$ cat config.mk
export PLATFORM = asap7
export DESIGN_NAME = gen_xor_pipe
export DESIGN_NICKNAME = d
export VERILOG_FILES = /design/src/rtl/gen_xor_pipe.sv
export SDC_FILE = /design/constraint.sdc
export NUM_CORES = 1
export LEC_CHECK = 0
export ABC_CLOCK_PERIOD_IN_PS = 240
export BUFFER_PORTS_ARGS = -buffer_cell BUFx2_ASAP7_75t_R
export CORE_ASPECT_RATIO = 0.8
export CORE_MARGIN = 1
export CORE_UTILIZATION = 35
export CORNER = TC
export CTS_CLUSTER_SIZE = 16
export DETAILED_ROUTE_END_ITERATION = 7
export RECOVER_POWER = 50
export SLEW_MARGIN = 20
export SYNTH_ARGS = -nofsm -noshare
export SYNTH_HDL_FRONTEND = slang
export SYNTH_SLANG_ARGS = --single-unit
export TNS_END_PERCENT = 100
$ cat constraint.sdc
# times in ps, capacitances in fF
create_clock -name clk -period 240 [get_ports clk]
set_clock_uncertainty 5 [all_clocks]
set_input_delay 0 -clock clk [delete_from_list [all_inputs] [get_ports clk]]
set_output_delay 0 -clock clk [all_outputs]
set_load 2 [all_outputs]
$ cat src/rtl/gen_xor_pipe.sv
// Elastic XOR scrambler pipeline: every stage XORs a constant key into the word, the last stage also applies MASK.
// Each stage owns its registers inside its own generate scope; mode 1 words pass through unchanged.
module gen_xor_pipe #(
   parameter int unsigned      WIDTH    = 8,
   parameter int unsigned      STAGES   = 4,
   parameter int unsigned      KEY_BASE = 0,
   parameter logic [WIDTH-1:0] MASK     = {WIDTH{1'b1}},
   parameter int unsigned      CNT_W    = 16
) (
   input  logic                      clk,
   input  logic                      rst_n,
   input  logic                      in_valid,
   output logic                      in_ready,
   input  logic [WIDTH-1:0]          in_data,
   input  logic                      in_mode,
   output logic                      out_valid,
   input  logic                      out_ready,
   output logic [WIDTH-1:0]          out_data,
   output logic                      out_mode,
   output logic [CNT_W-1:0]          out_count,
   output logic [STAGES*WIDTH-1:0]   stage_tap
);

   // Truncating the sum to WIDTH bits gives the key modulo 2^WIDTH.
   function automatic logic [WIDTH-1:0] stage_key(input int unsigned idx);
      logic [WIDTH-1:0] k;
      k = WIDTH'(KEY_BASE) + WIDTH'(idx);
      return k;
   endfunction

   function automatic logic [WIDTH-1:0] stage_term(input int unsigned idx);
      logic [WIDTH-1:0] t;
      t = stage_key(idx);
      if (idx == STAGES - 1) t = t ^ MASK;
      return t;
   endfunction

   logic [STAGES-1:0] v_vec;
   logic [STAGES-1:0] m_vec;
   logic [WIDTH-1:0]  d_vec [STAGES];
   logic [STAGES:0]   rdy;

   // A stage can load when it is empty or its successor drains it this cycle.
   always_comb begin
      rdy         = '0;
      rdy[STAGES] = out_ready;
      for (int i = STAGES - 1; i >= 0; i--) begin
         rdy[i] = ~v_vec[i] | rdy[i+1];
      end
   end

   for (genvar gi = 0; gi < STAGES; gi++) begin : g_stage
      localparam logic [WIDTH-1:0] TERM = stage_term(gi);

      logic             v_q, v_d;
      logic             m_q, m_d;
      logic [WIDTH-1:0] d_q, d_d;
      logic             src_v;
      logic             src_m;
      logic [WIDTH-1:0] src_d;

      if (gi == 0) begin : g_src_in
         assign src_v = in_valid;
         assign src_m = in_mode;
         assign src_d = in_data;
      end else begin : g_src_prev
         assign src_v = v_vec[gi-1];
         assign src_m = m_vec[gi-1];
         assign src_d = d_vec[gi-1];
      end

      always_comb begin
         v_d = v_q;
         m_d = m_q;
         d_d = d_q;
         if (rdy[gi]) begin
            v_d = src_v;
            if (src_v) begin
               d_d = src_m ? src_d : (src_d ^ TERM);
               m_d = src_m;
            end
         end
      end

      always_ff @(posedge clk) begin
         if (!rst_n) begin
            v_q <= 1'b0;
            m_q <= 1'b0;
            d_q <= '0;
         end else begin
            v_q <= v_d;
            m_q <= m_d;
            d_q <= d_d;
         end
      end

      assign v_vec[gi] = v_q;
      assign m_vec[gi] = m_q;
      assign d_vec[gi] = d_q;
   end

   for (genvar ti = 0; ti < STAGES; ti++) begin : g_tap
      assign stage_tap[ti*WIDTH +: WIDTH] = g_stage[ti].d_q;
   end

   assign in_ready  = rdy[0];
   assign out_valid = v_vec[STAGES-1];
   assign out_mode  = m_vec[STAGES-1];
   assign out_data  = d_vec[STAGES-1];

   logic [CNT_W-1:0] cnt_q, cnt_d;

   always_comb begin
      cnt_d = cnt_q;
      if (out_valid && out_ready) cnt_d = cnt_q + 1'b1;
   end

   always_ff @(posedge clk) begin
      if (!rst_n) cnt_q <= '0;
      else        cnt_q <= cnt_d;
   end

   assign out_count = cnt_q;

endmodule

==> impl_metrics.csv, run 1 <==
group,metric,value,unit
timing,final.setup.tns,-47.1,ps
hold_path,hold_path_class,"primary input to flop",
logic_synthesis,synth.distinct_cells,26,
die,rows,34,
routing,viasPerCell,6.01,
die,ioPinCount,72,
clocking,cts_made_buffers,5,
routing,ant_nets,0,
timing,hold_viol_final,0,
logic_synthesis,syn-num-nets,311,
die,die_area,155,um2
logic_synthesis,ys_warn_count,1,
routing,routedWlPerCell,1.55,um
layout,final_nets,421,
critical_path,worst-path-max-fanout,5,
die,core,107,um2
logic_synthesis,synth_cells,298,
timing,fin_hold_ws,5.16,ps
timing,maxSlewViolCount,0,
logic_synthesis,syn_area_per_cell,0.128,um2
pwr,p_leak,48.1,nW
critical_path,cp_top_family,"buffers and inverters",
routing,drtIter0Drc,59,
layout,layout-drive-gt1-share,50.6,%
hold_path,whs_path_depth,4,
clocking,clk_pin_slew_worst_paths,32,ps
critical_path,critPathRequiredTime,284,ps
critical_path,critPathMaxStageDelay,63,ps
placement,routabilityCongestion,0.527,
routing,drt_first_pass_iters,4,
clocking,clock-sinks,56,
critical_path,cp-end-kind,"flop",
critical_path,path_class,"flop to flop",
hold_path,min_from,"in_valid",
critical_path,path_common_cell,"BUFx3",
critical_path,worstReg2RegStart,"out_valid",
timing,post-route-min-period,247,ps
timing,tightest_slew,91.6,ps
grt,grt_pass1_vias,2681,
status,violations,"negative setup slack",
placement,place_ws,-3.99,ps
critical_path,crit_chain,"BUFx3 > BUFx6f > NOR3x1 > AND4x2 > BUFx3 > AO21x1 > OA211x2",
status,status,"complete, but fails checks",
critical_path,rr_worst_depth,7,
critical_path,startpoint,"out_valid",
logic_synthesis,yosysSeqAreaShare,42.9,%
layout,syn2layout_area_growth,29.6,%
routing,wl,737,um
grt,grt_util_all_layers,5.94,%
routing,drcViolationCount,0,
run,maxCapViolCount,0,
timing,relSlewSlack,71.4,%
routing,via_count,2868,
layout,antenna_cells,0,
timing,grt_setup_unrepaired,"true",
pwr,total_power,0.554,mW
grt,grt_overflow,0,
timing,max_freq,4050,MHz
placement,dp_hpwl,541,um
critical_path,cp.depth,7,
logic_synthesis,syn-cell-area,38.1,um2
layout,nFillCells,512,
clocking,tritoncts,"built",
timing,setup_viol,9,
timing,setup_ws,-6.87,ps
logic_synthesis,ys_ff_latch,56,
critical_path,cpMaxStageDelayCell,"DFFHQNx1",
timing,min_period_over_period,103,%
die,start_util,35.7,%
clocking,clk_path_buf_depth,2,
die,die_h,11.3,um
placement,numPortBuffers,71,
grt,grt_max_degree,34,
clocking,clk_latency,60,ps
critical_path,crit_buf_inv,3,
placement,place_area,44.9,um2
critical_path,cp.arrival,291,ps
layout,finalInstanceArea,49.4,um2
critical_path,setup.worst_path.start_class,"flop",
grt,grt_pass1_wl,1200,um
die,die_x,13.7,um
pwr,powerDensity,11200,nW/um2
placement,dpl.cell_count,430,
layout,finalNonFillerCells,477,
clocking,h-tree-depth,2,
layout,utilization,46.3,%
pwr,peakVddDrop,3.96,mV
clocking,cts-root-buf,"BUFx4",
==> power breakdown <==
group          switching, mW  internal [mW]  total [mW]
clock network         0.0971         0.0862       0.183
registers            0.00601          0.287       0.293
logic                 0.0353         0.0431      0.0784
==> placed cells by master (no fill, tap or decap) <==
cell,synthesis,routed
AND2x2,2,2
AND3x1,9,9
AND3x2,1,1
AND4x2,0,2
AND5x1,3,3
AO21x1,22,22
AO31x2,2,2
AOI21x1,1,1
BUFx2,19,108
BUFx24,0,1
BUFx3,4,18
BUFx4,0,5
BUFx6f,4,4
CKINVDCx6p67,0,1
DFFHQNx1,56,56
INVx1,58,58
INVx5,0,1
NAND2x1,15,15
NAND2x2,1,1
NOR2x1,7,6
NOR2x2,0,1
NOR3x1,4,4
OA211x2,38,38
OA21x2,7,7
OA31x2,2,2
OAI21x1,3,3
OR2x2,4,3
OR2x6,0,1
OR3x1,17,17
OR4x1,5,5
OR5x1,3,3
XNOR2x2,9,9
==> synthesized netlist by cell type (all sizes together) <==
| library cell | n | area [um2] |
|---|---|---|
| INV | 58 | 2.54 |
| DFFHQN | 56 | 16.3 |
| OA211 | 38 | 4.43 |
| BUF | 27 | 2.32 |
| AO21 | 22 | 1.92 |
| OR3 | 17 | 1.49 |
| NAND2 | 16 | 1.46 |
| AND3 | 10 | 0.889 |
| XNOR2 | 9 | 1.44 |
| NOR2 | 7 | 0.612 |
| OA21 | 7 | 0.714 |
| OR4 | 5 | 0.510 |
| NOR3 | 4 | 0.642 |
| OR2 | 4 | 0.350 |
| AND5 | 3 | 0.350 |
| OAI21 | 3 | 0.350 |
| OR5 | 3 | 0.350 |
| AND2 | 2 | 0.175 |
| AND4 | 2 | 0.204 |
| AO31 | 2 | 0.467 |
| OA31 | 2 | 0.437 |
| AOI21 | 1 | 0.117 |
==> flip-flops by register name, summed over array words and instances, names as in the netlist <==
name         cells
g_stage.d_q     24
out_count       16
out_data         8
g_stage.m_q      3
g_stage.v_q      3
out_mode         1
out_valid        1
==> worst paths after layout <==
| kind | endpoint | slack [ps] |
|---|---|---|
| worst max-delay path | out_count[5] | -7 |
| worst min register to register | g_stage[1].v_q | 53 |
| worst max register to register | out_count[5] | -7 |
| worst min-delay path | g_stage[0].v_q | 5 |
==> layout make-up <==
class | count | area (um2) | area share (%)
Sequential cell | 56 | 16.3 | 33.1
Inverter | 58 | 2.54 | 5.14
Tap cell | 68 | 1.98 | 4.02
Clock inverter | 2 | 0.452 | 0.916
Clock buffer | 6 | 0.948 | 1.92
Timing Repair Buffer | 130 | 10.0 | 20.3
Multi-Input combinational cell | 157 | 17.1 | 34.6
==> what timing repair did <==
item                       CTS  global route
setup endpoints to repair    4            12
gates resized for setup      2             2
pin swaps                    9             5
hold buffers                36             0
setup buffers                2             2
hold endpoints to repair    25             0
gates cloned                 0             0
==> metal layers <==
layer  GRT usage [%]  up-vias  wire length, um
M4              3.21       37               76
M5              1.72        0               27
M3              10.5      148              314
M7                 0        -                0
M2              13.9     1475              318
M1                 -     1208                -
M6                 0        0                0
==> worst min-delay path, delay by kind of cell <==
family | cells | cell delay [ps]
buf+inv | 3 | 66
compound gates | 1 | 22
==> cells by family (layout without fill, tap and decap cells) <==
kind of cell              Yosys count  count (layout)  share of synthesized area [%]
AOI/OAI and AO/OA                  75              75                           22.2
and+or+nand+nor                    73              73                           18.4
buffers and inverters              85             196                           12.7
DFF                                56              56                           42.9
xor gates and xnor gates            9               9                           3.79
(Power assumes the default switching activity.)
==> run 2: changes to the inputs <==
CELL_PAD_IN_SITES_DETAIL_PLACEMENT = 0   (was default)
CELL_PAD_IN_SITES_GLOBAL_PLACEMENT = 1   (was default)
CTS_CLUSTER_DIAMETER = 50   (was default)
PLACE_DENSITY_LB_ADDON = 0.1   (was default)
==> run 2 against run 1 <==
Net effect:
- the run still ends with negative setup slack unresolved
- cell area down 0.56%
- clock-buffer cell count up 1
- global-route usage up 0.082 points
- non-clock buffer count down 3
- power up 0.87%
- die area unchanged
- highest routed layer unchanged
==> impl_metrics.csv, run 2 (same netlist as run 1, synthesis figures left out) <==
group,metric,value,unit
status,status,"complete, but fails checks",
status,violations,"negative setup slack",
placement,routabilityCongestion,0.520,
critical_path,path_common_cell,"BUFx3",
grt,grt_max_degree,33,
hold_path,hold_end,"out_count[0]",
timing,min_period_over_period,103,%
grt,grtUsagem4,2.85,%
critical_path,r2r_slack,-7,ps
critical_path,rr_endpoint,"out_count[5]",
clocking,tritoncts,"built",
grt,grt_busiest_layer,"M2",
layout,layout-drive-gt1-share,50.2,%
timing,max_freq,4050,MHz
timing,fin_hold_ws,6.28,ps
routing,ant_nets,0,
grt,grt.m2_usage,14.1,%
routing,routedWlPerCell,1.61,um
layout,most-common-layout-cells,"105 x BUFx2, 58 x INVx1, 56 x DFFHQNx1, 38 x OA211x2, 22 x AO21x1",
routing,wl,765,um
timing,setup_viol,10,
placement,dp_hpwl,555,um
critical_path,crit_chain,"BUFx3 > BUFx6f > NOR3x1 > AND4x2 > BUFx3 > AO21x1 > OA211x2",
layout,largest_reg_flops,24,
hold_path,whs_path_depth,5,
critical_path,crit_buf_inv,3,
grt,grt_pass1_wl,1190,um
pwr,powerDensity,11400,nW/um2
die,die_h,11.3,um
timing,grt_setup_unrepaired,"true",
grt,grt_overflow,0,
clocking,clock-sinks,56,
clocking,h-tree-depth,2,
die,die_area,155,um2
timing,setup_ws,-6.98,ps
critical_path,rr_worst_depth,7,
pwr,p_leak,48.4,nW
critical_path,critPathMaxStageDelay,62,ps
pwr,peakVddDrop,3.05,mV
routing,drcViolationCount,0,
placement,numPortBuffers,71,
critical_path,worst-path-max-fanout,6,
timing,relSlewSlack,67.0,%
grt,use_m3,10.6,%
layout,nFillCells,555,
routing,drt_first_pass_iters,3,
clocking,cts_made_buffers,5,
routing,viasPerCell,5.93,
die,ioPinCount,72,
critical_path,path_class,"flop to flop",
layout,antenna_cells,0,
routing,via_count,2812,
die,rows,34,
timing,post-route-min-period,247,ps
layout,syn2layout_area_growth,28.9,%
clocking,cts-root-buf,"BUFx4",
run,maxCapViolCount,0,
grt,grt_util_all_layers,6.03,%
clocking,clk_latency,59,ps
die,die_x,13.7,um
routing,drtIter0Drc,61,
critical_path,setup.worst_path.start_class,"flop",
grt,grt_pass1_vias,2616,
critical_path,critPathRequiredTime,284,ps
layout,final_nets,418,
timing,maxSlewViolCount,0,
timing,hold_viol_final,0,
die,core,107,um2
die,start_util,35.7,%
critical_path,cp_top_family,"buffers and inverters",
critical_path,cp-end-kind,"flop",
hold_path,hold_path_class,"primary input to flop",
clocking,clk_path_buf_depth,2,
layout,final_common_cell,"BUFx2",
critical_path,cp.arrival,291,ps
critical_path,cpMaxStageDelayCell,"DFFHQNx1",
hold_path,min_from,"out_ready",
timing,final.setup.tns,-40.8,ps
critical_path,worstReg2RegStart,"out_valid",
timing,tightest_slew,105,ps
layout,regMostFlops,"g_stage.d_q",
clocking,clk_pin_slew_worst_paths,30,ps
run 2: changes by cell type in the layout (fill, tap and decap cells not counted):
| cell | before | now |
|---|---|---|
| BUFx2 | 108 | 105 |
| BUFx3 | 18 | 16 |
| BUFx6f | 4 | 6 |
| BUFx10 | 0 | 1 |
| CKINVDCx6p67 | 1 | 0 |
| INVx3 | 0 | 1 |
| INVx5 | 1 | 0 |
| NAND2x1 | 15 | 14 |
| NAND2x2 | 1 | 2 |
| NOR2x1 | 6 | 7 |
| NOR2x2 | 1 | 0 |
run 2: through the flow:
| step | cells | util, % | instance area (um2) | power [mW] | setup WS [ps] |
|---|---|---|---|---|---|
| floorplan | 298 | - | 38.1 | 0.357 | 1.73 |
| global placement | 432 | 42.3 | 45.1 | 0.374 | -0.894 |
| detailed placement | 432 | 42.3 | 45.1 | 0.374 | -5.91 |
| CTS | 474 | 46.0 | 49.0 | 0.564 | -6.70 |
| global route | 474 | 46.1 | 49.1 | 0.574 | -14.4 |
| finish | 474 | 46.1 | 49.1 | 0.559 | -6.98 |
run 2: final cells by class:
| type | count | area (um2) | area share (%) |
|---|---|---|---|
| sequential | 56 | 16.3 | 33.3 |
| clock inverter | 1 | 0.0729 | 0.149 |
| clock buffer | 7 | 1.15 | 2.35 |
| inverter | 58 | 2.54 | 5.17 |
| tap | 68 | 1.98 | 4.04 |
| timing repair buffer | 127 | 9.93 | 20.2 |
| multi-input combinational | 157 | 17.1 | 34.8 |
run 2: routing by layer:
layer / wire length, um / share of wire (%)
M2: 343 / 45
M3: 320 / 42
M4: 67 / 8.8
M5: 34 / 4.4
M6: 0 / 0
M7: 0 / 0
run 2: worst max-delay path by stage:
stage | slack, ps | startpoint | cells after the start | end
2_1_floorplan | 2 | out_valid | 6 | out_count[6]
3_3_place_gp | -0.9 | out_valid | 6 | out_count[5]
3_5_place_dp | -6 | out_valid | 6 | out_count[5]
4_1_cts | -7 | out_valid | 7 | out_count[5]
5_1_grt | -14 | out_valid | 7 | out_count[5]
6_report | -7 | out_valid | 7 | out_count[5]
run 2: power breakdown:
group / switching (mW) / total, mW / internal, mW
clock network: 0.0900 / 0.189 / 0.0986
logic: 0.0354 / 0.0781 / 0.0427
registers: 0.00582 / 0.293 / 0.287
total: 0.131 / 0.559 / 0.428
run 2: repair_timing:
action	CTS	global route
cloned	0	0
hold buffers	32	0
pin swaps	7	4
setup buffers	2	0
setup endpoints to repair	6	26
gates resized for setup	7	3
hold endpoints to repair	23	0
run 2: worst reg2reg max path, stage delays in order (launching register included):
cell      delay, ps
DFFHQNx1         62
BUFx3            26
BUFx6f           20
NOR3x1           11
AND4x2           45
BUFx3            24
AO21x1           18
OA211x2          26
==> run 3: changes to the inputs <==
ABC_CLOCK_PERIOD_IN_PS = 250   (was 240)
clock period = 250 ps   (was 240 ps; I/O delays follow)
==> run 3 against run 2 <==
Net effect:
- the flow still finishes with violations (negative setup slack)
- die area unchanged
- first-iteration DRC count up 26%
- sequential share of layout area up 0.39 points
- critical path type unchanged
- largest power group unchanged
==> impl_metrics.csv, run 3 (same netlist as run 1, synthesis figures left out) <==
group,metric,value,unit
layout,most-common-layout-cells,"107 x BUFx2, 58 x INVx1, 56 x DFFHQNx1, 38 x OA211x2, 22 x AO21x1",
timing,tightest_slew,73.0,ps
die,ioPinCount,72,
timing,fin_hold_ws,4.52,ps
critical_path,worst-path-max-fanout,10,
placement,routabilityCongestion,0.511,
timing,setup_ws,-0.703,ps
clocking,clk_latency,60,ps
grt,grt_pass1_wl,1220,um
timing,max_freq,3990,MHz
layout,syn2layout_area_growth,27.4,%
grt,grt_util_all_layers,6.18,%
layout,antenna_cells,0,
pwr,peakVddDrop,2.96,mV
routing,wl,771,um
critical_path,critPathRequiredTime,294,ps
critical_path,setup.worst_path.start_class,"flop",
timing,setup_viol,2,
timing,hold_viol_final,0,
status,violations,"negative setup slack",
timing,maxSlewViolCount,0,
grt,grt_overflow,0,
run,maxCapViolCount,0,
critical_path,cpMaxStageDelayCell,"DFFHQNx1",
critical_path,critPathMaxStageDelay,66,ps
layout,final_common_cell,"BUFx2",
die,die_area,155,um2
layout,final_nets,419,
grt,grt_pass1_vias,2692,
routing,drt_first_pass_iters,3,
die,die_h,11.3,um
clocking,h-tree-depth,2,
timing,relSlewSlack,77.2,%
placement,dpl.cell_count,432,
clocking,clk_path_buf_depth,2,
die,die_x,13.7,um
status,status,"complete, but fails checks",
routing,drcViolationCount,0,
layout,regMostFlops,"g_stage.d_q",
timing,min_period_over_period,100,%
layout,layout-drive-gt1-share,50.1,%
die,start_util,35.7,%
routing,viasPerCell,5.99,
die,rows,34,
routing,routedWlPerCell,1.62,um
die,core,107,um2
critical_path,cp.arrival,295,ps
timing,grt_setup_unrepaired,"true",
routing,ant_nets,0,
placement,numPortBuffers,71,
layout,nFillCells,560,
clocking,cts_made_buffers,5,
clocking,tritoncts,"built",
placement,dp_hpwl,554,um
timing,post-route-min-period,251,ps
routing,via_count,2846,
critical_path,crit_chain,"BUFx3 > OR3x1 > OR4x1 > BUFx6f > OAI21x1 > OA211x2",
layout,largest_reg_flops,24,
layout,seq_area,16.3,um2
routing,drtIter0Drc,77,
layout,multi_input_area,17.2,um2
hold_path,hold_path_class,"primary input to flop",
clocking,cts-root-buf,"BUFx4",
clocking,clk_pin_slew_worst_paths,30,ps
grt,grt_max_degree,26,
pwr,powerDensity,10200,nW/um2
layout,finalNonFillerCells,475,
critical_path,cp-end-kind,"flop",
placement,place_ws,0.520,ps
pwr,p_leak,46.7,nW
critical_path,path_class,"flop to flop",
clocking,clock-sinks,56,
## run 3: cell types whose count changed in the layout (fill, tap and decap cells not counted), moves of 2 or more
| cell | previous run | this run |
|---|---|---|
| BUFx4f | 0 | 2 |
| BUFx3 | 16 | 20 |
| BUFx2 | 105 | 107 |
| BUFx6f | 6 | 1 |
## run 3: worst paths after layout
check | startpoint | to | slack (ps) | cells past startpoint
hold / removal | out_ready | out_count[0] | 5 | 5
setup / recovery | out_valid | out_count[6] | -0.7 | 6
setup reg to reg | out_valid | out_count[6] | -0.7 | 6
hold reg to reg | g_stage[0].v_q | g_stage[1].v_q | 52 | 1
## run 3: cell type report
cell class,count,area share [%]
timing repair buffer,128,20.0
sequential,56,33.7
clock buffer,7,1.53
inverter,58,5.23
clock inverter,1,0.150
tap,68,4.09
multi-input combinational,157,35.4
## run 3: worst max-delay path, delay by kind of cell (launching register included)
family	cells	cell delay, ps
flops	1	66
buf+inv	2	53
simple gates	2	73
compound gates	2	40
## run 3: through the flow
stage               TNS, ps  utilization (%)  total power, mW  cell area [um2]
floorplan                 0                -            0.342             38.1
global placement          0             42.1            0.359             44.9
detailed placement        0             42.1            0.359             44.9
CTS                       0             45.3            0.498             48.3
global route          -20.4             45.5            0.509             48.5
finish               -0.741             45.5            0.494             48.5
## run 3: metal layers
metal	GRT usage [%]	wire, um
M3	10.9	323
M4	2.90	62
M5	2.25	34
M7	0	0
M6	0	0
M2	14.4	351
## run 3: report_power, final
| part | internal, mW | switching, mW |
|---|---|---|
| registers | 0.275 | 0.00567 |
| logic | 0.0413 | 0.0341 |
| clock network | 0.0529 | 0.0849 |
## run 3: repair_timing
item | 4_1_cts | 5_1_grt
gates cloned | 0 | 0
endpoints found under the hold margin | 18 | 0
setup buffers | 2 | 0
gates resized for setup | 1 | 4
pin swaps | 3 | 0
hold buffers | 34 | 0
endpoints found under the setup margin | 1 | 18
